This design was run with a modified .lib file in place of the original IHP SG13G2 PDK's. Gate delays, capacitances and power were changed (see the excerpt below), so these are not the results of the original IHP SG13G2. The PDK's .lef, .gds and wire RC files are unchanged.

`src/rtl/swap_scheduler.sv`:
```
// Node-exchange local-search driver: walks every legal (i,j) pair of the tour, feeds the six
// neighbour coordinates to a checkswap evaluator and swaps tour[i]/tour[j] on an improving verdict.
module swap_scheduler #(
    parameter int N          = 16,
    parameter int IW         = 4,
    parameter int CW         = 32,
    parameter int MAX_PASS   = 8,
    parameter int WAIT_LIMIT = 64
) (
    input  logic          clk,
    input  logic          rst,
    input  logic          start,
    output logic          busy,
    output logic          done,
    output logic          err,
    output logic [IW-1:0] coord_addr,
    input  logic [CW-1:0] coord_x,
    input  logic [CW-1:0] coord_y,
    output logic          cs_rst,
    output logic [CW-1:0] cs_x1,
    output logic [CW-1:0] cs_x2,
    output logic [CW-1:0] cs_x3,
    output logic [CW-1:0] cs_x4,
    output logic [CW-1:0] cs_x5,
    output logic [CW-1:0] cs_x6,
    output logic [CW-1:0] cs_y1,
    output logic [CW-1:0] cs_y2,
    output logic [CW-1:0] cs_y3,
    output logic [CW-1:0] cs_y4,
    output logic [CW-1:0] cs_y5,
    output logic [CW-1:0] cs_y6,
    input  logic          cs_res,
    input  logic          cs_complete,
    input  logic [IW-1:0] rd_pos,
    output logic [IW-1:0] rd_city,
    output logic [15:0]   swap_count,
    output logic [7:0]    pass_count,
    output logic [2:0]    dbg_state
);
    // Evaluator handshake: coordinates are stable from KICK until WAIT is left; cs_rst low
    // marks an active evaluation and the first cs_complete seen in WAIT carries the verdict.
    typedef enum logic [2:0] {
        S_IDLE, S_FETCH, S_KICK, S_WAIT, S_APPLY, S_NEXT, S_DONE
    } state_t;

    localparam int WW = $clog2(WAIT_LIMIT + 1);

    state_t        state, state_nxt;
    logic [IW-1:0] tour [N];
    logic [IW-1:0] pi, pj;
    logic [2:0]    fcnt;
    logic [WW-1:0] wcnt;
    logic          verdict, pass_improved;
    logic [CW-1:0] sx [6];
    logic [CW-1:0] sy [6];

    logic [IW-1:0] slot_pos, jmax;
    logic          at_jmax, last_pair, wait_expire, restart;
    logic [7:0]    pc_inc;

    always_comb begin
        case (fcnt)
            3'd0:    slot_pos = (pi == '0) ? IW'(N - 1) : pi - 1'b1;
            3'd1:    slot_pos = pi;
            3'd2:    slot_pos = pi + 1'b1;
            3'd3:    slot_pos = pj - 1'b1;
            3'd4:    slot_pos = pj;
            default: slot_pos = (pj == IW'(N - 1)) ? '0 : pj + 1'b1;
        endcase
    end

    // The wrap-around pair (0,N-1) is excluded, so row 0 stops one column early.
    assign jmax        = (pi == '0) ? IW'(N - 2) : IW'(N - 1);
    assign at_jmax     = (pj == jmax);
    assign last_pair   = at_jmax && (pi == IW'(N - 3));
    assign wait_expire = (wcnt == WW'(WAIT_LIMIT - 1));
    assign pc_inc      = pass_count + 8'd1;
    assign restart     = pass_improved && (int'(pc_inc) < MAX_PASS);

    always_ff @(posedge clk) begin
        if (rst) state <= S_IDLE;
        else     state <= state_nxt;
    end

    always_comb begin
        state_nxt  = state;
        busy       = 1'b0;
        done       = 1'b0;
        cs_rst     = 1'b1;
        coord_addr = '0;
        case (state)
            S_IDLE: if (start) state_nxt = S_FETCH;
            S_FETCH: begin
                busy = 1'b1;
                if (fcnt < 3'd6) coord_addr = tour[slot_pos];
                else             state_nxt  = S_KICK;
            end
            S_KICK: begin
                busy      = 1'b1;
                state_nxt = S_WAIT;
            end
            S_WAIT: begin
                busy   = 1'b1;
                cs_rst = 1'b0;
                if (cs_complete || wait_expire) state_nxt = S_APPLY;
            end
            S_APPLY: begin
                busy      = 1'b1;
                state_nxt = S_NEXT;
            end
            S_NEXT: begin
                busy      = 1'b1;
                state_nxt = (!last_pair || restart) ? S_FETCH : S_DONE;
            end
            S_DONE: begin
                done      = 1'b1;
                state_nxt = S_IDLE;
            end
            default: state_nxt = S_IDLE;
        endcase
    end

    always_ff @(posedge clk) begin
        if (rst) begin
            for (int k = 0; k < N; k++) tour[k] <= IW'(k);
            for (int k = 0; k < 6; k++) begin
                sx[k] <= '0;
                sy[k] <= '0;
            end
            pi            <= '0;
            pj            <= '0;
            fcnt          <= '0;
            wcnt          <= '0;
            verdict       <= 1'b0;
            pass_improved <= 1'b0;
            err           <= 1'b0;
            swap_count    <= '0;
            pass_count    <= '0;
        end else begin
            case (state)
                S_IDLE: if (start) begin
                    swap_count    <= '0;
                    pass_count    <= '0;
                    err           <= 1'b0;
                    pi            <= '0;
                    pj            <= IW'(2);
                    pass_improved <= 1'b0;
                    fcnt          <= '0;
                end
                S_FETCH: begin
                    fcnt <= fcnt + 3'd1;
                    // ROM answers one cycle late, so slot k lands while slot k+1 is issued.
                    if (fcnt != 3'd0) begin
                        sx[fcnt - 3'd1] <= coord_x;
                        sy[fcnt - 3'd1] <= coord_y;
                    end
                end
                S_KICK: wcnt <= '0;
                S_WAIT: begin
                    wcnt <= wcnt + 1'b1;
                    if (cs_complete) begin
                        verdict <= cs_res;
                    end else if (wait_expire) begin
                        verdict <= 1'b0;
                        err     <= 1'b1;
                    end
                end
                S_APPLY: if (verdict) begin
                    tour[pi]      <= tour[pj];
                    tour[pj]      <= tour[pi];
                    pass_improved <= 1'b1;
                    if (swap_count != 16'hFFFF) swap_count <= swap_count + 16'd1;
                end
                S_NEXT: begin
                    fcnt <= '0;
                    if (!last_pair) begin
                        if (at_jmax) begin
                            pi <= pi + 1'b1;
                            pj <= pi + IW'(3);
                        end else begin
                            pj <= pj + 1'b1;
                        end
                    end else begin
                        pass_count <= pc_inc;
                        if (restart) begin
                            pass_improved <= 1'b0;
                            pi            <= '0;
                            pj            <= IW'(2);
                        end
                    end
                end
                default: ;
            endcase
        end
    end

    assign rd_city   = (int'(rd_pos) < N) ? tour[rd_pos] : '0;
    assign dbg_state = state;
    assign cs_x1 = sx[0];
    assign cs_x2 = sx[1];
    assign cs_x3 = sx[2];
    assign cs_x4 = sx[3];
    assign cs_x5 = sx[4];
    assign cs_x6 = sx[5];
    assign cs_y1 = sy[0];
    assign cs_y2 = sy[1];
    assign cs_y3 = sy[2];
    assign cs_y4 = sy[3];
    assign cs_y5 = sy[4];
    assign cs_y6 = sy[5];
endmodule

```
`config.mk`:
```
export PLATFORM = ihp-sg13g2
export DESIGN_NAME = swap_scheduler
export DESIGN_NICKNAME = d
export VERILOG_FILES = /design/src/rtl/swap_scheduler.sv
export SDC_FILE = /design/constraint.sdc
export NUM_CORES = 1
export LEC_CHECK = 0
export BUFFER_PORTS_ARGS = -buffer_cell sg13g2_buf_2
export CELL_PAD_IN_SITES_DETAIL_PLACEMENT = 1
export CELL_PAD_IN_SITES_GLOBAL_PLACEMENT = 2
export CORE_MARGIN = 22
export CORE_UTILIZATION = 37
export CTS_CLUSTER_DIAMETER = 30
export DETAILED_ROUTE_END_ITERATION = 10
export GPL_ROUTABILITY_DRIVEN = 0
export LIB_FILES = /design/modified/sg13g2_stdcell_typ_1p20V_25C.lib
export PLACE_DENSITY = 0.88
export SLEW_MARGIN = 10
export SYNTH_ARGS = -nofsm -noshare
export SYNTH_HDL_FRONTEND = slang
export SYNTH_SLANG_ARGS = --single-unit
```
`constraint.sdc`:
```
create_clock -name clk -period 1.8 [get_ports clk]
set_input_delay 0 -clock clk [delete_from_list [all_inputs] [get_ports clk]]
set_output_delay 0 -clock clk [all_outputs]
set_load 0.01 [all_outputs]
```
`ihp-sg13g2_excerpts/config.mk`:
```
# From ihp-sg13g2/config.mk (excerpt)
# The design's config.mk overrides what is set with ?=.
export DONT_USE_CELLS += \
sg13g2_lgcp_1 \
sg13g2_sighold \
sg13g2_slgcp_1 \
sg13g2_dfrbp_2
export CORE_MARGIN ?= 17.5
export PLACE_DENSITY ?= 0.65
export MIN_ROUTING_LAYER    ?= Metal2
export MAX_ROUTING_LAYER    ?= Metal5
```
`ihp-sg13g2_excerpts/tech.lef`:
```
# From ihp-sg13g2/lef/sg13g2_tech.lef (excerpt)
LAYER Metal2
  TYPE ROUTING ;
  DIRECTION VERTICAL ;
  PITCH 0.48 ;
  WIDTH 0.20 ;
END Metal2
LAYER Metal3
  TYPE ROUTING ;
  DIRECTION HORIZONTAL ;
  PITCH 0.42 ;
  WIDTH 0.20 ;
END Metal3
LAYER Metal4
  TYPE ROUTING ;
  DIRECTION VERTICAL ;
  PITCH 0.48 ;
  WIDTH 0.20 ;
END Metal4
LAYER Metal5
  TYPE ROUTING ;
  DIRECTION HORIZONTAL ;
  PITCH 0.42 ;
  WIDTH 0.20 ;
END Metal5
# From ihp-sg13g2/lef/sg13g2_stdcell.lef (excerpt)
SITE CoreSite
  CLASS CORE ;
  SIZE 0.48 BY 3.78 ;
END CoreSite
```
`ihp-sg13g2_excerpts/setRC.tcl`:
```
# From ihp-sg13g2/setRC.tcl (excerpt)
# Resistance in kohm and capacitance in pF, per um of wire. Final timing uses extracted values instead.
set_layer_rc -layer Metal2 -resistance 2.53519E-03 -capacitance 1.69121E-04
set_layer_rc -layer Metal3 -resistance 1.54329E-03 -capacitance 1.82832E-04
set_layer_rc -layer Metal4 -resistance 6.31424E-04 -capacitance 1.66454E-04
set_layer_rc -layer Metal5 -resistance 6.84051E-04 -capacitance 8.57431E-05
set_wire_rc -signal -resistance 2.07259E-03 -capacitance 1.73072E-04
set_wire_rc -clock -resistance 2.48603E-03 -capacitance 1.44812E-04
```
`ihp-sg13g2_excerpts/modified/cells.lib`:
```
/* Modified .lib (not the original IHP SG13G2 values) */
/* Excerpt of the modified library that the flow read. Cells: for some kinds of gate, the type with
   the most instances after synthesis (run 1). Some cells of the worst setup path after synthesis
   (run 1) are included. Some of that path's arcs have their delay table, with only the index points
   near the path's slews and loads. Where several tables fit an arc's edges, the slowest sets its
   delay; tables that set no delay on this path are left out. Further tables are examples, with
   their first few index points only. Everything else is left out. */
/* /design/modified/sg13g2_stdcell_typ_1p20V_25C.lib (modified) */
library (sg13g2_stdcell_typ_1p20V_25C) {
  delay_model : table_lookup;
  capacitive_load_unit (1,pf);
  leakage_power_unit : "1pW";
  time_unit : "1ns";
  voltage_unit : "1V";
  nom_voltage : 1.2;
  power_lut_template (POWER_7x7ds1) {
    variable_1 : input_transition_time;
    variable_2 : total_output_net_capacitance;
  }
  lu_table_template (TIMING_DELAY_7x7ds1) {
    variable_1 : input_net_transition;
    variable_2 : total_output_net_capacitance;
  }
  power_lut_template (passive_POWER_7x1ds1) {
    variable_1 : input_transition_time;
  }
  cell (sg13g2_a221oi_1) {
    area : 14.5152;
    pin (Y) {
      direction : "output";
      function : "!((A1*A2)+(B1*B2)+C1)";
      timing () {
        related_pin : "A2";
        timing_sense : negative_unate;
        timing_type : combinational;
        when : "(A1 * B1 * !B2 * !C1)";
        cell_rise (TIMING_DELAY_7x7ds1) {
          index_1 ("0.0186, 0.0966, 0.174");
          index_2 ("0.001, 0.0234");
          values ( \
            "0.139973, 0.375569", \
            "0.175688, 0.412768", \
            "0.199951, 0.440402" \
          );
        }
      }
    }
    pin (A1) {
      direction : "input";
      capacitance : 0.00308521;
    }
    pin (A2) {
      direction : "input";
      capacitance : 0.00312257;
    }
    pin (B1) {
      direction : "input";
      capacitance : 0.00304151;
    }
    pin (B2) {
      direction : "input";
      capacitance : 0.00314141;
    }
    pin (C1) {
      direction : "input";
      capacitance : 0.00297014;
    }
  }
  cell (sg13g2_a22oi_1) {
    area : 10.8486;
    cell_leakage_power : 99.9828;
    pin (Y) {
      direction : "output";
      function : "!((A1*A2)+(B1*B2))";
    }
    pin (A1) {
      direction : "input";
      capacitance : 0.00322775;
    }
    pin (A2) {
      direction : "input";
      capacitance : 0.00321952;
    }
    pin (B1) {
      direction : "input";
      capacitance : 0.00315938;
    }
    pin (B2) {
      direction : "input";
      capacitance : 0.00313601;
    }
  }
  cell (sg13g2_and2_1) {
    area : 9.072;
    cell_leakage_power : 104.584;
    pin (X) {
      direction : "output";
      function : "(A*B)";
    }
    pin (A) {
      direction : "input";
      capacitance : 0.00231373;
    }
    pin (B) {
      direction : "input";
      capacitance : 0.00230787;
    }
  }
  cell (sg13g2_and4_1) {
    area : 14.5152;
    pin (X) {
      direction : "output";
      function : "(A*B*C*D)";
      timing () {
        related_pin : "C";
        timing_sense : positive_unate;
        timing_type : combinational;
        cell_rise (TIMING_DELAY_7x7ds1) {
          index_1 ("0.0186, 0.0966");
          index_2 ("0.001, 0.0234");
          values ( \
            "0.154672, 0.249537", \
            "0.186943, 0.282137" \
          );
        }
      }
    }
    pin (A) {
      direction : "input";
      capacitance : 0.00215649;
    }
    pin (B) {
      direction : "input";
      capacitance : 0.00227117;
    }
    pin (C) {
      direction : "input";
      capacitance : 0.00226698;
    }
    pin (D) {
      direction : "input";
      capacitance : 0.00227423;
    }
  }
  cell (sg13g2_buf_1) {
    area : 7.2576;
    cell_leakage_power : 150.031;
    pin (X) {
      direction : "output";
      function : "A";
      timing () {
        related_pin : "A";
        timing_sense : positive_unate;
        timing_type : combinational;
        cell_rise (TIMING_DELAY_7x7ds1) {
          index_1 ("0.0186, 0.0966");
          index_2 ("0.001, 0.0234");
          values ( \
            "0.0482099, 0.111856", \
            "0.0804851, 0.144751" \
          );
        }
      }
    }
    pin (A) {
      direction : "input";
      capacitance : 0.00183335;
    }
  }
  cell (sg13g2_dfrbpq_1) {
    area : 48.9888;
    cell_leakage_power : 352.256;
    pin (Q) {
      direction : "output";
      function : "IQ";
      timing () {
        related_pin : "CLK";
        timing_sense : non_unate;
        timing_type : rising_edge;
        cell_rise (TIMING_DELAY_7x7ds1) {
          index_1 ("0.0186, 0.0966, 0.174");
          index_2 ("0.001, 0.0234, 0.039");
          values ( \
            "0.121923, 0.172814, 0.2066", \
            "0.151229, 0.202568, 0.236445", \
            "0.171251, 0.222495, 0.256363" \
          );
        }
      }
    }
    pin (CLK) {
      direction : "input";
      capacitance : 0.00274198;
      internal_power () {
        rise_power (passive_POWER_7x1ds1) {
          index_1 ("0.0186, 0.0966");
          values ( \
            "0.00905838, 0.00874161" \
          );
        }
      }
    }
    pin (D) {
      direction : "input";
      capacitance : 0.00140542;
    }
    pin (RESET_B) {
      direction : "input";
      capacitance : 0.00503579;
    }
    ff (IQ,IQN) {
      clear : "RESET_B'";
      clocked_on : "CLK";
      next_state : "D";
    }
  }
  cell (sg13g2_inv_1) {
    area : 5.4432;
    cell_leakage_power : 63.0032;
    pin (Y) {
      direction : "output";
      function : "!(A)";
      timing () {
        related_pin : "A";
        timing_sense : negative_unate;
        timing_type : combinational;
        cell_rise (TIMING_DELAY_7x7ds1) {
          index_1 ("0.0186, 0.0966, 0.174");
          index_2 ("0.001, 0.0234");
          values ( \
            "0.0248833, 0.102725", \
            "0.0481984, 0.154129", \
            "0.0598458, 0.194846" \
          );
        }
      }
    }
    pin (A) {
      direction : "input";
      capacitance : 0.0026954;
    }
  }
  cell (sg13g2_mux2_1) {
    area : 18.144;
    cell_leakage_power : 307.924;
    pin (X) {
      direction : "output";
      function : "(!S*A0)+(S*A1)";
      timing () {
        related_pin : "A0";
        timing_sense : positive_unate;
        timing_type : combinational;
        cell_rise (TIMING_DELAY_7x7ds1) {
          index_1 ("0.0186, 0.0966");
          index_2 ("0.001, 0.0234, 0.039");
          values ( \
            "0.0699862, 0.132546, 0.171869", \
            "0.101446, 0.1643, 0.203709" \
          );
        }
      }
    }
    pin (A0) {
      direction : "input";
      capacitance : 0.00261372;
    }
    pin (A1) {
      direction : "input";
      capacitance : 0.00271153;
    }
    pin (S) {
      direction : "input";
      capacitance : 0.00474729;
    }
  }
  cell (sg13g2_nand2_1) {
    area : 7.2576;
    cell_leakage_power : 98.3072;
    pin (Y) {
      direction : "output";
      function : "!(A*B)";
      internal_power () {
        related_pin : "B";
        rise_power (POWER_7x7ds1) {
          index_1 ("0.0186, 0.0966");
          index_2 ("0.001, 0.0234, 0.039");
          values ( \
            "0.00132352, 0.00142363, 0.00140688", \
            "0.00122002, 0.00133127, 0.00133479" \
          );
        }
      }
    }
    pin (A) {
      direction : "input";
      capacitance : 0.00294365;
    }
    pin (B) {
      direction : "input";
      capacitance : 0.00303768;
    }
  }
  cell (sg13g2_nand4_1) {
    area : 10.8864;
    pin (Y) {
      direction : "output";
      function : "!(A*B*C*D)";
      timing () {
        related_pin : "C";
        timing_sense : negative_unate;
        timing_type : combinational;
        cell_fall (TIMING_DELAY_7x7ds1) {
          index_1 ("0.0186, 0.0966");
          index_2 ("0.001, 0.0234");
          values ( \
            "0.118785, 0.385671", \
            "0.15726, 0.430653" \
          );
        }
      }
    }
    pin (A) {
      direction : "input";
      capacitance : 0.00292845;
    }
    pin (B) {
      direction : "input";
      capacitance : 0.00307055;
    }
    pin (C) {
      direction : "input";
      capacitance : 0.00308965;
    }
    pin (D) {
      direction : "input";
      capacitance : 0.00305933;
    }
  }
  cell (sg13g2_nor2_1) {
    area : 7.2576;
    cell_leakage_power : 55.5587;
    pin (Y) {
      direction : "output";
      function : "!(A+B)";
      timing () {
        related_pin : "B";
        timing_sense : negative_unate;
        timing_type : combinational;
        cell_fall (TIMING_DELAY_7x7ds1) {
          index_1 ("0.0966, 0.174, 0.3294");
          index_2 ("0.001, 0.0234");
          values ( \
            "0.0548596, 0.152122", \
            "0.0692704, 0.195779", \
            "0.0874639, 0.26106" \
          );
        }
      }
    }
    pin (A) {
      direction : "input";
      capacitance : 0.00322312;
    }
    pin (B) {
      direction : "input";
      capacitance : 0.0030942;
    }
  }
  cell (sg13g2_o21ai_1) {
    area : 9.072;
    cell_leakage_power : 170.964;
    pin (Y) {
      direction : "output";
      function : "!((A1+A2)*B1)";
      timing () {
        related_pin : "A1";
        timing_sense : negative_unate;
        timing_type : combinational;
        cell_rise (TIMING_DELAY_7x7ds1) {
          index_1 ("0.0186, 0.0966, 0.174");
          index_2 ("0.001, 0.0234, 0.039");
          values ( \
            "0.0608258, 0.203501, 0.301195", \
            "0.086767, 0.232989, 0.330942", \
            "0.103634, 0.258226, 0.356537" \
          );
        }
      }
      internal_power () {
        related_pin : "B1";
        rise_power (POWER_7x7ds1) {
          index_1 ("0.0186, 0.0966");
          index_2 ("0.001, 0.0234, 0.039");
          values ( \
            "0.00113925, 0.00148473, 0.0014796", \
            "0.00103608, 0.00132595, 0.00135217" \
          );
        }
      }
    }
    pin (A1) {
      direction : "input";
      capacitance : 0.00306811;
    }
    pin (A2) {
      direction : "input";
      capacitance : 0.00303995;
    }
    pin (B1) {
      direction : "input";
      capacitance : 0.00292076;
    }
  }
  cell (sg13g2_or2_1) {
    area : 9.072;
    cell_leakage_power : 81.5754;
    pin (X) {
      direction : "output";
      function : "(A+B)";
      timing () {
        related_pin : "A";
        timing_sense : positive_unate;
        timing_type : combinational;
        cell_fall (TIMING_DELAY_7x7ds1) {
          index_1 ("0.0186, 0.0966");
          index_2 ("0.001, 0.0234");
          values ( \
            "0.0797463, 0.135343", \
            "0.104996, 0.1613" \
          );
        }
      }
    }
    pin (A) {
      direction : "input";
      capacitance : 0.00232062;
    }
    pin (B) {
      direction : "input";
      capacitance : 0.00215929;
    }
  }
  cell (sg13g2_tiehi) {
    area : 7.2576;
    cell_leakage_power : 59.8081;
    pin (L_HI) {
      direction : "output";
      function : "1";
    }
  }
  cell (sg13g2_xnor2_1) {
    area : 14.5152;
    cell_leakage_power : 253.197;
    pin (Y) {
      direction : "output";
      function : "!(A^B)";
      timing () {
        related_pin : "A";
        timing_sense : non_unate;
        timing_type : combinational;
        cell_rise (TIMING_DELAY_7x7ds1) {
          index_1 ("0.0186, 0.0966, 0.174");
          index_2 ("0.001, 0.0234");
          values ( \
            "0.0527642, 0.180823", \
            "0.0794797, 0.212026", \
            "0.0960758, 0.238976" \
          );
        }
      }
    }
    pin (A) {
      direction : "input";
      capacitance : 0.00432878;
    }
    pin (B) {
      direction : "input";
      capacitance : 0.003918;
    }
  }
}
```
# results with the modified .lib
* Use of the excerpt's cells after synthesis (run 1)
** Instances and area
- nand2_1 :: count 710, total area 5152.9 um^2
- dfrbpq_1 :: count 504, total area 24690.4 um^2
- o21ai_1 :: count 397, total area 3601.6 um^2
- buf_1 :: count 333, total area 2416.8 um^2
- inv_1 :: count 102, total area 555.2 um^2
- mux2_1 :: count 96, total area 1741.8 um^2
- a22oi_1 :: count 85, total area 922.1 um^2
- nor2_1 :: count 78, total area 566.1 um^2
- or2_1 :: count 26, total area 235.9 um^2
- and2_1 :: count 17, total area 154.2 um^2
- nand4_1 :: count 12, total area 130.6 um^2
- xnor2_1 :: count 10, total area 145.2 um^2
- a221oi_1 :: count 9, total area 130.6 um^2
- and4_1 :: count 1, total area 14.5 um^2
- tiehi :: count 1, total area 7.3 um^2
- types not in the excerpt (21) :: count 405, total area 6034.7 um^2
- total :: count 2786, total area 46499.9 um^2

* Slew, load and delay along the worst setup path after synthesis (run 1)
Ideal clock, no wire load.
** Start of the path
- Kind :: reg2reg
- Clock arrival at the launching flip-flop :: 0.0000 ns
** Arc by arc
- dfrbpq_1 :: pins CLK to Q, edge in and out rise to rise, input slew 0.0000 ns, load 0.0119 pF, cell delay 0.1396 ns, arrival at the output 0.1396 ns
- buf_1 :: pins A to X, edge in and out rise to rise, input slew 0.0459 ns, load 0.0131 pF, cell delay 0.0940 ns, arrival at the output 0.2336 ns
- and4_1 :: pins C to X, edge in and out rise to rise, input slew 0.0615 ns, load 0.0022 pF, cell delay 0.1773 ns, arrival at the output 0.4109 ns
- buf_2 :: pins A to X, edge in and out rise to rise, input slew 0.0412 ns, load 0.0180 pF, cell delay 0.0903 ns, arrival at the output 0.5012 ns
- nand4_1 :: pins C to Y, edge in and out rise to fall, input slew 0.0473 ns, load 0.0031 pF, cell delay 0.1578 ns, arrival at the output 0.6591 ns
- a221oi_1 :: pins A2 to Y, edge in and out fall to rise, input slew 0.1221 ns, load 0.0022 pF, cell delay 0.1960 ns, arrival at the output 0.8550 ns
- buf_2 :: pins A to X, edge in and out rise to rise, input slew 0.1179 ns, load 0.0126 pF, cell delay 0.1147 ns, arrival at the output 0.9697 ns
- nor2_1 :: pins A to Y, edge in and out rise to fall, input slew 0.0400 ns, load 0.0086 pF, cell delay 0.0655 ns, arrival at the output 1.0352 ns
- or2_1 :: pins A to X, edge in and out fall to fall, input slew 0.0517 ns, load 0.0021 pF, cell delay 0.0932 ns, arrival at the output 1.1284 ns
- buf_2 :: pins A to X, edge in and out fall to fall, input slew 0.0231 ns, load 0.0161 pF, cell delay 0.0809 ns, arrival at the output 1.2093 ns
- a221oi_1 :: pins B1 to Y, edge in and out fall to rise, input slew 0.0366 ns, load 0.0032 pF, cell delay 0.1429 ns, arrival at the output 1.3522 ns
- nor2_1 :: pins B to Y, edge in and out rise to fall, input slew 0.1331 ns, load 0.0028 pF, cell delay 0.0707 ns, arrival at the output 1.4230 ns
** End of the path
- Arrival :: 1.4230 ns
- Required time :: 1.6990 ns
- Setup slack :: 0.2760 ns

# results with the modified .lib
==> impl_metrics.py, run 1 <==
metrics = {
    "final_layout": {
        "fillers": 8076,
        "multiInputGateArea_um2": 18000,
        "diodes": 0,
        "layout.nets": 4112,
        "drive_above_1_share_pct": 23.5,
        "layout.area.seq_um2": 24700,
        "area_growth_pct": 44.9,
    },
    "power_and_ir_drop": {
        "p_leak_nw": 3940,
        "power_density_nw_per_um2": 507,
        "max-vdd-ir-drop_mv": 7.05,
    },
    "timing": {
        "layout_setup_ws_ps": -165,
        "rsz0062_at_grt": "true",
        "finalWorstPathRequiredPeriod_ps": 1970,
        "maxSlewHeadroom_pct": 83.1,
        "drv_slew": 0,
        "finalSetupTns_ps": -618,
        "hold_viol": 0,
        "skew_ps": 18.0,
        "drv_fanout": 1,
        "max_freq_mhz": 509,
        "whs_ps": 209,
        "period_share_pct": 109,
        "setup_viol": 4,
        "tightest_slew_ps": 423,
    },
    "setup_path": {
        "startpoint": "pj[0]$_SDFFE_PP0P_",
        "crit_end": "coord_addr[1]",
        "start_kind": "flop",
        "slowest_delay_ps": 210,
        "arrival_ps": 1970,
        "timing.rr.end": "tour[2][3]$_DFFE_PP_",
        "critPathKind": "reg2out",
        "rrSetupSlack_ps": 90,
        "cp.depth": 12,
        "endpoint_kind": "primary output",
        "crit_chain": "buf_8, buf_1, nand3_1, nand3_1, nand4_1, buf_2, nand2_2, buf_4, mux4_1, o21ai_1, o21ai_1, buf_2",
        "r2r_cells": 9,
        "crit_slowest_cell": "mux4_1",
        "critical_path_required_ps": 1800,
        "path_max_fanout": 5,
        "cpLargestDelayFamily": "buffers and inverters",
        "r2r-start": "dbg_state[0]$_SDFFE_PP0P_",
        "critPathBufInv": 5,
    },
    "logic_synthesis": {
        "yosysWarnings": 1,
        "yosysSeqAreaShare_pct": 53.1,
        "synth_top_flop_cell": "dfrbpq_1",
        "syn_area_per_cell_um2": 16.7,
        "netlist-cell-type-count": 36,
        "ys_ff_latch": 504,
        "syn_area_um2": 46500,
        "netlist_instances": 2786,
    },
    "place": {
        "port_buffers": 495,
        "dp_hpwl_um": 105000,
        "place_worst_setup_slack_ps": -108,
    },
    "flow_run": {
        "drv_cap": 0,
    },
    "status": {
        "status": "finished with violations",
        "failed_checks": "fanout limit, setup timing",
    },
    "die": {
        "start_util_pct": 37.3,
        "core-area_um2": 125000,
        "die_width_um": 399,
        "tap_cells": 0,
        "num_io_pins": 496,
        "rows": 93,
        "die_area_um2": 159000,
        "fp.dieH_um": 399,
    },
    "clocking": {
        "htree_levels": 5,
        "cts_made_buffers": 218,
        "clk_path_buf_depth": 4,
        "clock-sinks": 504,
        "cts_tree": "done",
        "worstSkewPairLatency_ps": 380,
        "path_clk_slew_ps": 20,
        "root_buffer": "buf_16",
    },
    "route": {
        "ant_nets": 0,
        "dr.first_iter.drc_count": 1408,
        "drc": 0,
        "vias": 23400,
        "routed_via_density": 5.62,
        "drt_first_pass_iters": 5,
        "routed_wl_um": 141000,
        "wire_per_inst_um": 34.0,
    },
    "global_routing": {
        "grt.overflow.total": 0,
        "grt_antenna_before_repair": 0,
        "grt_pass1_vias": 24600,
        "grt_usage_pct": 11.4,
        "grt_first_pass_wirelength_um": 204000,
        "grt_max_degree": 17,
    },
    "worst_hold_path": {
        "hold_path.class": "in2reg",
    },
}
[logic make-up (layout without fill, tap and decap cells)]
family,after synthesis,in the layout,synth area share (%)
AOI/OAI and AO/OA,560,560,11.5
xor gates and xnor gates,11,11,0.343
buffers and inverters,515,1386,8.28
DFF,504,504,53.1
muxes,164,164,9.32
other,1,504,0.0156
and+or+nand+nor,1031,1031,17.5
[cell usage in the layout (no fill, tap or decap), types with 17 or more instances in the layout]
cell type	n
nor2b_1	28
dfrbpq_1	498
tiehi	504
buf_4	67
nand3_1	42
nand2_1	704
dlygate4sd3_1	69
inv_2	51
or2_1	26
inv_1	101
o21ai_1	397
nor2_1	77
a21o_1	17
buf_2	568
buf_16	227
buf_8	20
buf_1	281
a22oi_1	85
nor3_1	45
and2_1	17
mux2_1	96
nand2b_1	18
a21oi_1	52
mux4_1	68
[worst reg2reg max path, stage by stage (launching register included)]
cell,delay [ps]
dfrbpq_1,170
nor2_2,130
buf_1,90
nand4_1,150
buf_4,160
nor4_1,380
buf_1,240
nor3_1,100
a21oi_1,120
o21ai_1,70
[cells in the mapped netlist (3+ instances only)]
library cell / n / share of area [%]
nand2_1: 710 / 11
dfrbpq_1: 504 / 53
o21ai_1: 397 / 7.7
buf_1: 333 / 5.2
inv_1: 102 / 1.2
mux2_1: 96 / 3.7
a22oi_1: 85 / 2.0
nor2_1: 78 / 1.2
mux4_1: 68 / 5.6
buf_2: 59 / 1.2
a21oi_1: 52 / 1.0
nor3_1: 47 / 0.92
nand3_1: 42 / 0.82
nor2b_1: 29 / 0.57
or2_1: 26 / 0.51
nand2b_1: 19 / 0.37
a21o_1: 17 / 0.46
and2_1: 17 / 0.33
buf_4: 15 / 0.47
nor2_2: 15 / 0.35
nand4_1: 12 / 0.28
nor4_1: 10 / 0.23
xnor2_1: 10 / 0.31
a221oi_1: 9 / 0.28
or3_1: 7 / 0.19
nand3b_1: 6 / 0.16
buf_8: 5 / 0.25
and3_1: 4 / 0.11
nor4_2: 3 / 0.14
[state kept, by name, indices dropped and copies added, names as in the netlist, named ones only]
| name | cells |
|---|---|
| err | 1 |
| pass_improved | 1 |
| sy | 192 |
| tour | 64 |
| wcnt | 7 |
| pass_count | 8 |
| dbg_state | 3 |
| verdict | 1 |
| sx | 192 |
| swap_count | 16 |
| fcnt | 3 |
| pj | 4 |
| pi | 4 |
[stage by stage]
step | total power, mW | instance area, um2 | instances | util [%]
after floorplan | 13.3 | 50200 | 3289 | -
after global placement | 13.7 | 53900 | 3719 | 43.3
after detailed placement | 13.7 | 53900 | 3719 | 43.3
after CTS | 34.2 | 67200 | 4142 | 53.9
after global routing | 35.0 | 67400 | 4160 | 54.1
final | 34.2 | 67400 | 4160 | 54.1
[cell type report]
type | count | share of cell area (%)
clock inverters | 51 | 0.560
clock buffers | 290 | 16.8
multi-input cells | 1766 | 26.7
flip-flops and latches | 504 | 36.7
inverters | 103 | 0.838
tie cells | 504 | 5.43
repair buffers | 942 | 13.0
[worst min-delay path by stage]
stage / cells after the start / start / endpoint
after CTS: 4 / coord_x[15] / sx[0][15]$_SDFFCE_PN0P_
after detailed placement: 1 / sy[5][3]$_DFFE_PP_ / cs_y6[3]
after floorplan: 0 / pass_count[0]$_SDFFE_PP0P_ / pass_count[0]
final: 4 / coord_y[11] / sy[2][11]$_SDFFCE_PN0P_
after global routing: 4 / coord_x[18] / sx[3][18]$_SDFFCE_PN0P_
after global placement: 1 / sy[5][3]$_DFFE_PP_ / cs_y6[3]
[repair_timing]
item	in CTS	in global routing
pin swaps	10	20
endpoints found under the setup margin	59	134
resized for setup	73	25
setup buffers	13	18
hold endpoints to repair	392	0
hold buffers	69	0
[power by group]
group          internal [mW]  total, mW  switching [mW]
Sequential              12.5       12.5          0.0422
Combinational          0.446       1.23           0.785
Clock                   14.8       20.4            5.66
Total                   27.7       34.2            6.49
[layer usage]
metal   vias up  routed length (um)  track usage, %
Metal1    11800                   -               -
Metal2    11100               76200            28.5
Metal3      465               61100            17.8
Metal4        8                4100           0.347
Metal5        -                  31               0
Note: power is estimated with default switching activity, not from simulation.
==> run 2: changes to the inputs <==
--- a/config.mk
+++ b/config.mk
@@ -6,15 +6,13 @@
 export NUM_CORES = 1
 export LEC_CHECK = 0
 export BUFFER_PORTS_ARGS = -buffer_cell sg13g2_buf_2
-export CELL_PAD_IN_SITES_DETAIL_PLACEMENT = 1
-export CELL_PAD_IN_SITES_GLOBAL_PLACEMENT = 2
 export CORE_MARGIN = 22
-export CORE_UTILIZATION = 37
+export CORE_UTILIZATION = 50
 export CTS_CLUSTER_DIAMETER = 30
 export DETAILED_ROUTE_END_ITERATION = 10
 export GPL_ROUTABILITY_DRIVEN = 0
 export LIB_FILES = /design/modified/sg13g2_stdcell_typ_1p20V_25C.lib
-export PLACE_DENSITY = 0.88
+export PLACE_DENSITY = 0.81
 export SLEW_MARGIN = 10
 export SYNTH_ARGS = -nofsm -noshare
 export SYNTH_HDL_FRONTEND = slang
# results with the modified .lib
==> run 2 against run 1 <==
Effect of this change:
- the flow still finishes with violations (fanout limit, setup timing)
- fmax grew 0.65%
- clock power fell by 9.8%
- final area fell by 1.9%
- critical path depth unchanged
- register-to-register slack got worse by 30 ps
- sequential cell count unchanged
- utilization rose by 18 points
- largest power group unchanged
- highest routed layer unchanged
==> impl_metrics.py, run 2 (same netlist as run 1, synthesis figures left out) <==
metrics = {
    "status": {
        "status": "finished with violations",
        "failed_checks": "fanout limit, setup timing",
    },
    "setup_path": {
        "start_kind": "flop",
        "endpoint_kind": "primary output",
        "critical_path_required_ps": 1800,
        "path_max_fanout": 8,
        "arrival_ps": 1950,
        "critPathKind": "reg2out",
    },
    "final_layout": {
        "drive_above_1_share_pct": 22.5,
        "most-common-layout-cells": "nand2_1 (703), buf_2 (559), tiehi (504)",
        "area_growth_pct": 42.2,
        "layout.nets": 4096,
        "final_common_cell": "nand2_1",
        "utilization_pct": 71.7,
        "fin_area_um2": 66100,
        "diodes": 0,
        "fillers": 3613,
        "largest_registers": "sx (192), sy (192), tour (64)",
    },
    "global_routing": {
        "grt_usage_pct": 14.5,
        "grt.overflow.total": 0,
        "grt_pass1_vias": 24200,
        "grt_first_pass_wirelength_um": 200000,
        "grt_antenna_before_repair": 0,
        "grt_max_degree": 17,
    },
    "die": {
        "tap_cells": 0,
        "core-area_um2": 92200,
        "start_util_pct": 50.5,
        "die_width_um": 349,
        "fp.dieH_um": 349,
        "rows": 80,
        "die_area_um2": 122000,
        "num_io_pins": 496,
    },
    "place": {
        "dp_hpwl_um": 95100,
        "place_worst_setup_slack_ps": -90.5,
        "placed_cell_area_um2": 54000,
        "port_buffers": 495,
    },
    "timing": {
        "finalWorstPathRequiredPeriod_ps": 1950,
        "hold_viol": 0,
        "rsz0062_at_grt": "true",
        "drv_slew": 0,
        "skew_ps": 25.7,
        "whs_ps": 77.4,
        "max_freq_mhz": 512,
        "tightest_slew_ps": 417,
        "drv_fanout": 1,
        "layout_setup_ws_ps": -153,
        "maxSlewHeadroom_pct": 83.4,
        "period_share_pct": 108,
        "setup_viol": 4,
    },
    "clocking": {
        "path_clk_slew_ps": 20,
        "htree_levels": 5,
        "worstSkewPairLatency_ps": 380,
        "root_buffer": "buf_16",
        "clock-sinks": 504,
        "cts_tree": "done",
        "cts_made_buffers": 188,
        "clk_path_buf_depth": 4,
    },
    "route": {
        "dr_wl_metal3_um": 57200,
        "vias": 25400,
        "drc": 0,
        "wl_metal2_um": 68200,
        "dr.first_iter.drc_count": 2448,
        "dr_wl_metal4_um": 15500,
        "routed_wl_um": 141000,
        "ant_nets": 0,
        "routed_via_density": 6.17,
        "drt_first_pass_iters": 7,
        "wire_per_inst_um": 34.2,
    },
    "power_and_ir_drop": {
        "p_total_mw": 32.2,
        "max-vdd-ir-drop_mv": 14.6,
        "power_density_nw_per_um2": 487,
        "p_leak_nw": 2450,
    },
    "worst_hold_path": {
        "hold_path.class": "in2reg",
    },
    "flow_run": {
        "drv_cap": 0,
    },
}
-- run 2: cell count changes in the layout (fill, tap and decap cells not counted), moves of 2 or more --
cell / before / now
buf_2: 568 / 559
dlygate4sd3_1: 69 / 67
dfrbpq_2: 6 / 8
nor2_2: 16 / 18
buf_4: 67 / 43
nor3_1: 45 / 41
nor2_1: 77 / 75
dfrbpq_1: 498 / 496
buf_16: 227 / 201
buf_1: 281 / 311
inv_1: 101 / 98
buf_8: 20 / 28
nor3_2: 4 / 8
inv_2: 51 / 42
-- run 2: area by class of cell --
type,count,area [um2],share of cell area [%]
clock inverters,40,301,0.456
tie cells,504,3660,5.53
repair buffers,956,8810,13.3
inverters,103,570,0.862
clock buffers,253,10000,15.1
multi-input cells,1766,18100,27.3
flip-flops and latches,504,24700,37.4
-- run 2: metrics by stage --
step	TNS [ps]	cells
2_1_floorplan	0	3289
3_3_place_gp	-779	3726
3_5_place_dp	-837	3726
4_1_cts	-363	4107
5_1_grt	-1450	4126
6_report	-504	4126
-- run 2: path summary, 6_finish.rpt --
check	cells after the start	startpoint	slack (ps)	to
worst max-delay path	12	pj[0]$_SDFFE_PP0P_	-150	coord_addr[1]
worst min-delay path	5	rst	80	pass_count[6]$_SDFFE_PP0P_
worst max register to register	9	dbg_state[1]$_SDFFE_PP0P_	60	tour[10][3]$_DFFE_PP_
worst min register to register	1	swap_count[11]$_SDFFE_PP0P_	260	swap_count[11]$_SDFFE_PP0P_
-- run 2: what timing repair did --
item / CTS / global route
gates resized for setup: 68 / 46
setup buffers: 21 / 19
setup endpoints to repair: 30 / 259
hold endpoints to repair: 386 / 0
hold buffers: 67 / 0
pin swaps: 15 / 16
-- run 2: where the power goes --
part | internal, mW | switching, mW
registers | 12.5 | 0.0464
clock network | 13.1 | 5.28
logic | 0.444 | 0.820
total | 26.0 | 6.15
-- run 2: layer usage --
metal	GRT usage [%]	share of wire, %
Metal5	0	0.25
Metal2	36.4	48
Metal4	2.34	11
Metal3	21.1	40
-- run 2: worst max-delay path: stages (launching register included) --
cell and delay [ps]:
dfrbpq_2 160, buf_1 80, buf_2 120, xnor2_1 120
mux2_1 110, a22oi_1 80, a22oi_1 140, buf_8 130
buf_2 130, nand4_1 230, o21ai_1 100, o21ai_1 90
buf_2 90
==> run 3: changes to the inputs <==
==> constraint.sdc (replaced) <==
create_clock -name clk -period 1.8 [get_ports clk]
set_input_delay 0.27 -clock clk [delete_from_list [all_inputs] [get_ports clk]]
set_output_delay 0.27 -clock clk [all_outputs]
set_load 0.01 [all_outputs]
# results with the modified .lib
==> run 3 against run 2 <==
Effect of this change:
- the flow still finishes with violations (fanout limit, setup timing)
- register-to-register slack lost 160 ps
- clock power is essentially flat
- total power shrank 0.84%
- sequential share of layout area grew 0.56 points
- clock-buffer cell count shrank 8
- highest routed layer unchanged
==> impl_metrics.py, run 3 (same netlist as run 1, synthesis figures left out) <==
metrics = {
    "status": {
        "status": "finished with violations",
        "failed_checks": "fanout limit, setup timing",
    },
    "die": {
        "die_area_um2": 122000,
        "core-area_um2": 92200,
        "tap_cells": 0,
        "start_util_pct": 50.5,
        "rows": 80,
        "num_io_pins": 496,
        "fp.dieH_um": 349,
        "die_width_um": 349,
    },
    "final_layout": {
        "most-common-layout-cells": "nand2_1 (698), buf_2 (590), tiehi (504)",
        "largest_registers": "sx (192), sy (192), tour (64)",
        "drive_above_1_share_pct": 23.4,
        "layout.area.seq_um2": 24700,
        "layout.nets": 4047,
        "diodes": 0,
        "stdcell_count": 4069,
        "fillers": 3743,
        "multiInputGateArea_um2": 18100,
        "final_common_cell": "nand2_1",
        "area_growth_pct": 40.0,
    },
    "setup_path": {
        "path_max_fanout": 5,
        "startpoint": "fcnt[1]$_SDFFE_PP0P_",
        "crit_slowest_cell": "a221oi_1",
        "crit_end": "coord_addr[1]",
        "critPathBufInv": 6,
        "arrival_ps": 2060,
        "crit_chain": "buf_8, nand2b_1, buf_2, nor2_2, a221oi_1, buf_2, buf_1, nand2_2, buf_8, mux4_1, o21ai_1, o21ai_1, buf_2",
        "endpoint_kind": "primary output",
        "start_kind": "flop",
        "slowest_delay_ps": 310,
        "critPathKind": "reg2out",
        "critical_path_required_ps": 1530,
        "cpLargestDelayFamily": "buffers and inverters",
        "cp.depth": 13,
        "timing.rr.end": "sx[3][29]$_SDFFCE_PN0P_",
        "crit_path_frequent_cell": "buf_2",
        "r2r-start": "fcnt[2]$_SDFFE_PP0P_",
        "rrSetupSlack_ps": -100,
        "r2r_cells": 11,
    },
    "place": {
        "dp.cells": 3750,
        "dp_hpwl_um": 96200,
        "port_buffers": 495,
        "place_worst_setup_slack_ps": -201,
    },
    "route": {
        "drc": 0,
        "wire_per_inst_um": 34.4,
        "drt_first_pass_iters": 5,
        "ant_nets": 0,
        "vias": 25100,
        "dr.first_iter.drc_count": 2353,
        "routed_wl_um": 140000,
        "routed_via_density": 6.17,
    },
    "timing": {
        "setup_viol": 29,
        "max_freq_mhz": 428,
        "finalWorstPathRequiredPeriod_ps": 2330,
        "drv_fanout": 1,
        "rsz0062_at_grt": "true",
        "layout_setup_ws_ps": -534,
        "skew_ps": 35.5,
        "hold_viol": 0,
        "tightest_slew_ps": 367,
        "drv_slew": 0,
        "period_share_pct": 130,
        "maxSlewHeadroom_pct": 85.3,
    },
    "clocking": {
        "cts_made_buffers": 188,
        "htree_levels": 5,
        "clk_path_buf_depth": 4,
        "path_clk_slew_ps": 20,
        "worstSkewPairLatency_ps": 380,
        "cts_tree": "done",
        "clock-sinks": 504,
        "root_buffer": "buf_16",
    },
    "flow_run": {
        "drv_cap": 0,
    },
    "power_and_ir_drop": {
        "power_density_nw_per_um2": 490,
        "power_frac_clock_pct": 56.9,
        "p_leak_nw": 2470,
        "p_int_mw": 25.8,
        "p_total_mw": 31.9,
        "max-vdd-ir-drop_mv": 19.7,
        "power_switching_mw": 6.10,
        "seqPwrFrac_pct": 39.2,
        "comb_power_share_pct": 3.9,
        "p_sw_share_pct": 19.1,
    },
    "global_routing": {
        "grt.overflow.total": 0,
        "grt_first_pass_wirelength_um": 199000,
        "grt_pass1_vias": 24100,
        "grt_antenna_before_repair": 0,
        "grt_usage_pct": 14.4,
        "grt_max_degree": 17,
    },
    "worst_hold_path": {
        "hold_path.class": "in2reg",
    },
}
run 3: changes by cell type in the layout (fill, tap and decap cells not counted), moves of 2 or more:
cell and change:
dlygate4sd3_1 -66, dfrbpq_2 -4, dfrbpq_1 +4, buf_1 -18, inv_4 +3, buf_4 -4, nand2b_2 +2, nand2_2 +5
nand2b_1 -2, inv_2 -4, nand2_1 -5, buf_2 +31
run 3: repair_timing:
action                     4_1_cts  5_1_grt
setup endpoints to repair       18      219
hold endpoints to repair         0        1
pin swaps                       10       17
hold buffers                     0        1
gates resized for setup         52       42
setup buffers                   16       17
run 3: how the worst min path moves through the flow:
| stage | start | depth (start not counted) | to | slack [ps] |
|---|---|---|---|---|
| after floorplan | swap_count[7]$_SDFFE_PP0P_ | 2 | swap_count[7]$_SDFFE_PP0P_ | 270 |
| after global placement | swap_count[11]$_SDFFE_PP0P_ | 1 | swap_count[11]$_SDFFE_PP0P_ | 250 |
| after detailed placement | swap_count[11]$_SDFFE_PP0P_ | 1 | swap_count[11]$_SDFFE_PP0P_ | 250 |
| after CTS | coord_x[19] | 3 | sx[2][19]$_SDFFCE_PN0P_ | 50 |
| after global routing | coord_x[12] | 3 | sx[0][12]$_SDFFCE_PN0P_ | 9 |
| final | coord_x[19] | 3 | sx[4][19]$_SDFFCE_PN0P_ | 120 |
run 3: layer usage:
| metal | part of all wire, % | wire, um | track usage, % | up-vias |
|---|---|---|---|---|
| Metal2 | 49 | 68700 | 36.3 | 11900 |
| Metal1 | - | - | - | 11600 |
| Metal5 | 0.30 | 414 | 0.0587 | - |
| Metal3 | 40 | 56700 | 20.9 | 1529 |
| Metal4 | 10 | 14200 | 2.34 | 58 |
run 3: power by group through the flow:
| stage | clock, mW | sequential, mW | combinational [mW] |
|---|---|---|---|
| 2_1_floorplan | 0 | 12.6 | 0.723 |
| 3_3_place_gp | 0 | 12.6 | 1.04 |
| 3_5_place_dp | 0 | 12.6 | 1.06 |
| 4_1_cts | 18.1 | 12.5 | 1.14 |
| 5_1_grt | 18.7 | 12.5 | 1.33 |
| 6_report | 18.2 | 12.5 | 1.23 |
run 3: layout make-up:
class / count / share of cell area [%]
inverter: 103 / 0.872
clock inverter: 40 / 0.479
sequential: 504 / 37.9
tie: 504 / 5.62
timing repair buffer: 907 / 12.2
multi-input combinational: 1766 / 27.7
clock buffer: 245 / 15.1
run 3: stage by stage:
stage	area [um2]	util (%)	hold WS, ps	setup TNS (ps)
3_3_place_gp	54300	58.9	246	-4610
3_5_place_dp	54300	58.9	253	-7130
2_1_floorplan	50200	-	267	0
6_report	65100	70.7	121	-2910
4_1_cts	64800	70.3	52.6	-1550
5_1_grt	65100	70.7	8.73	-14260
run 3: worst min-delay path, delay by kind of cell:
family          cells  cell delay [ps]
buf+inv             1               90
simple gates        1               60
compound gates      1               40
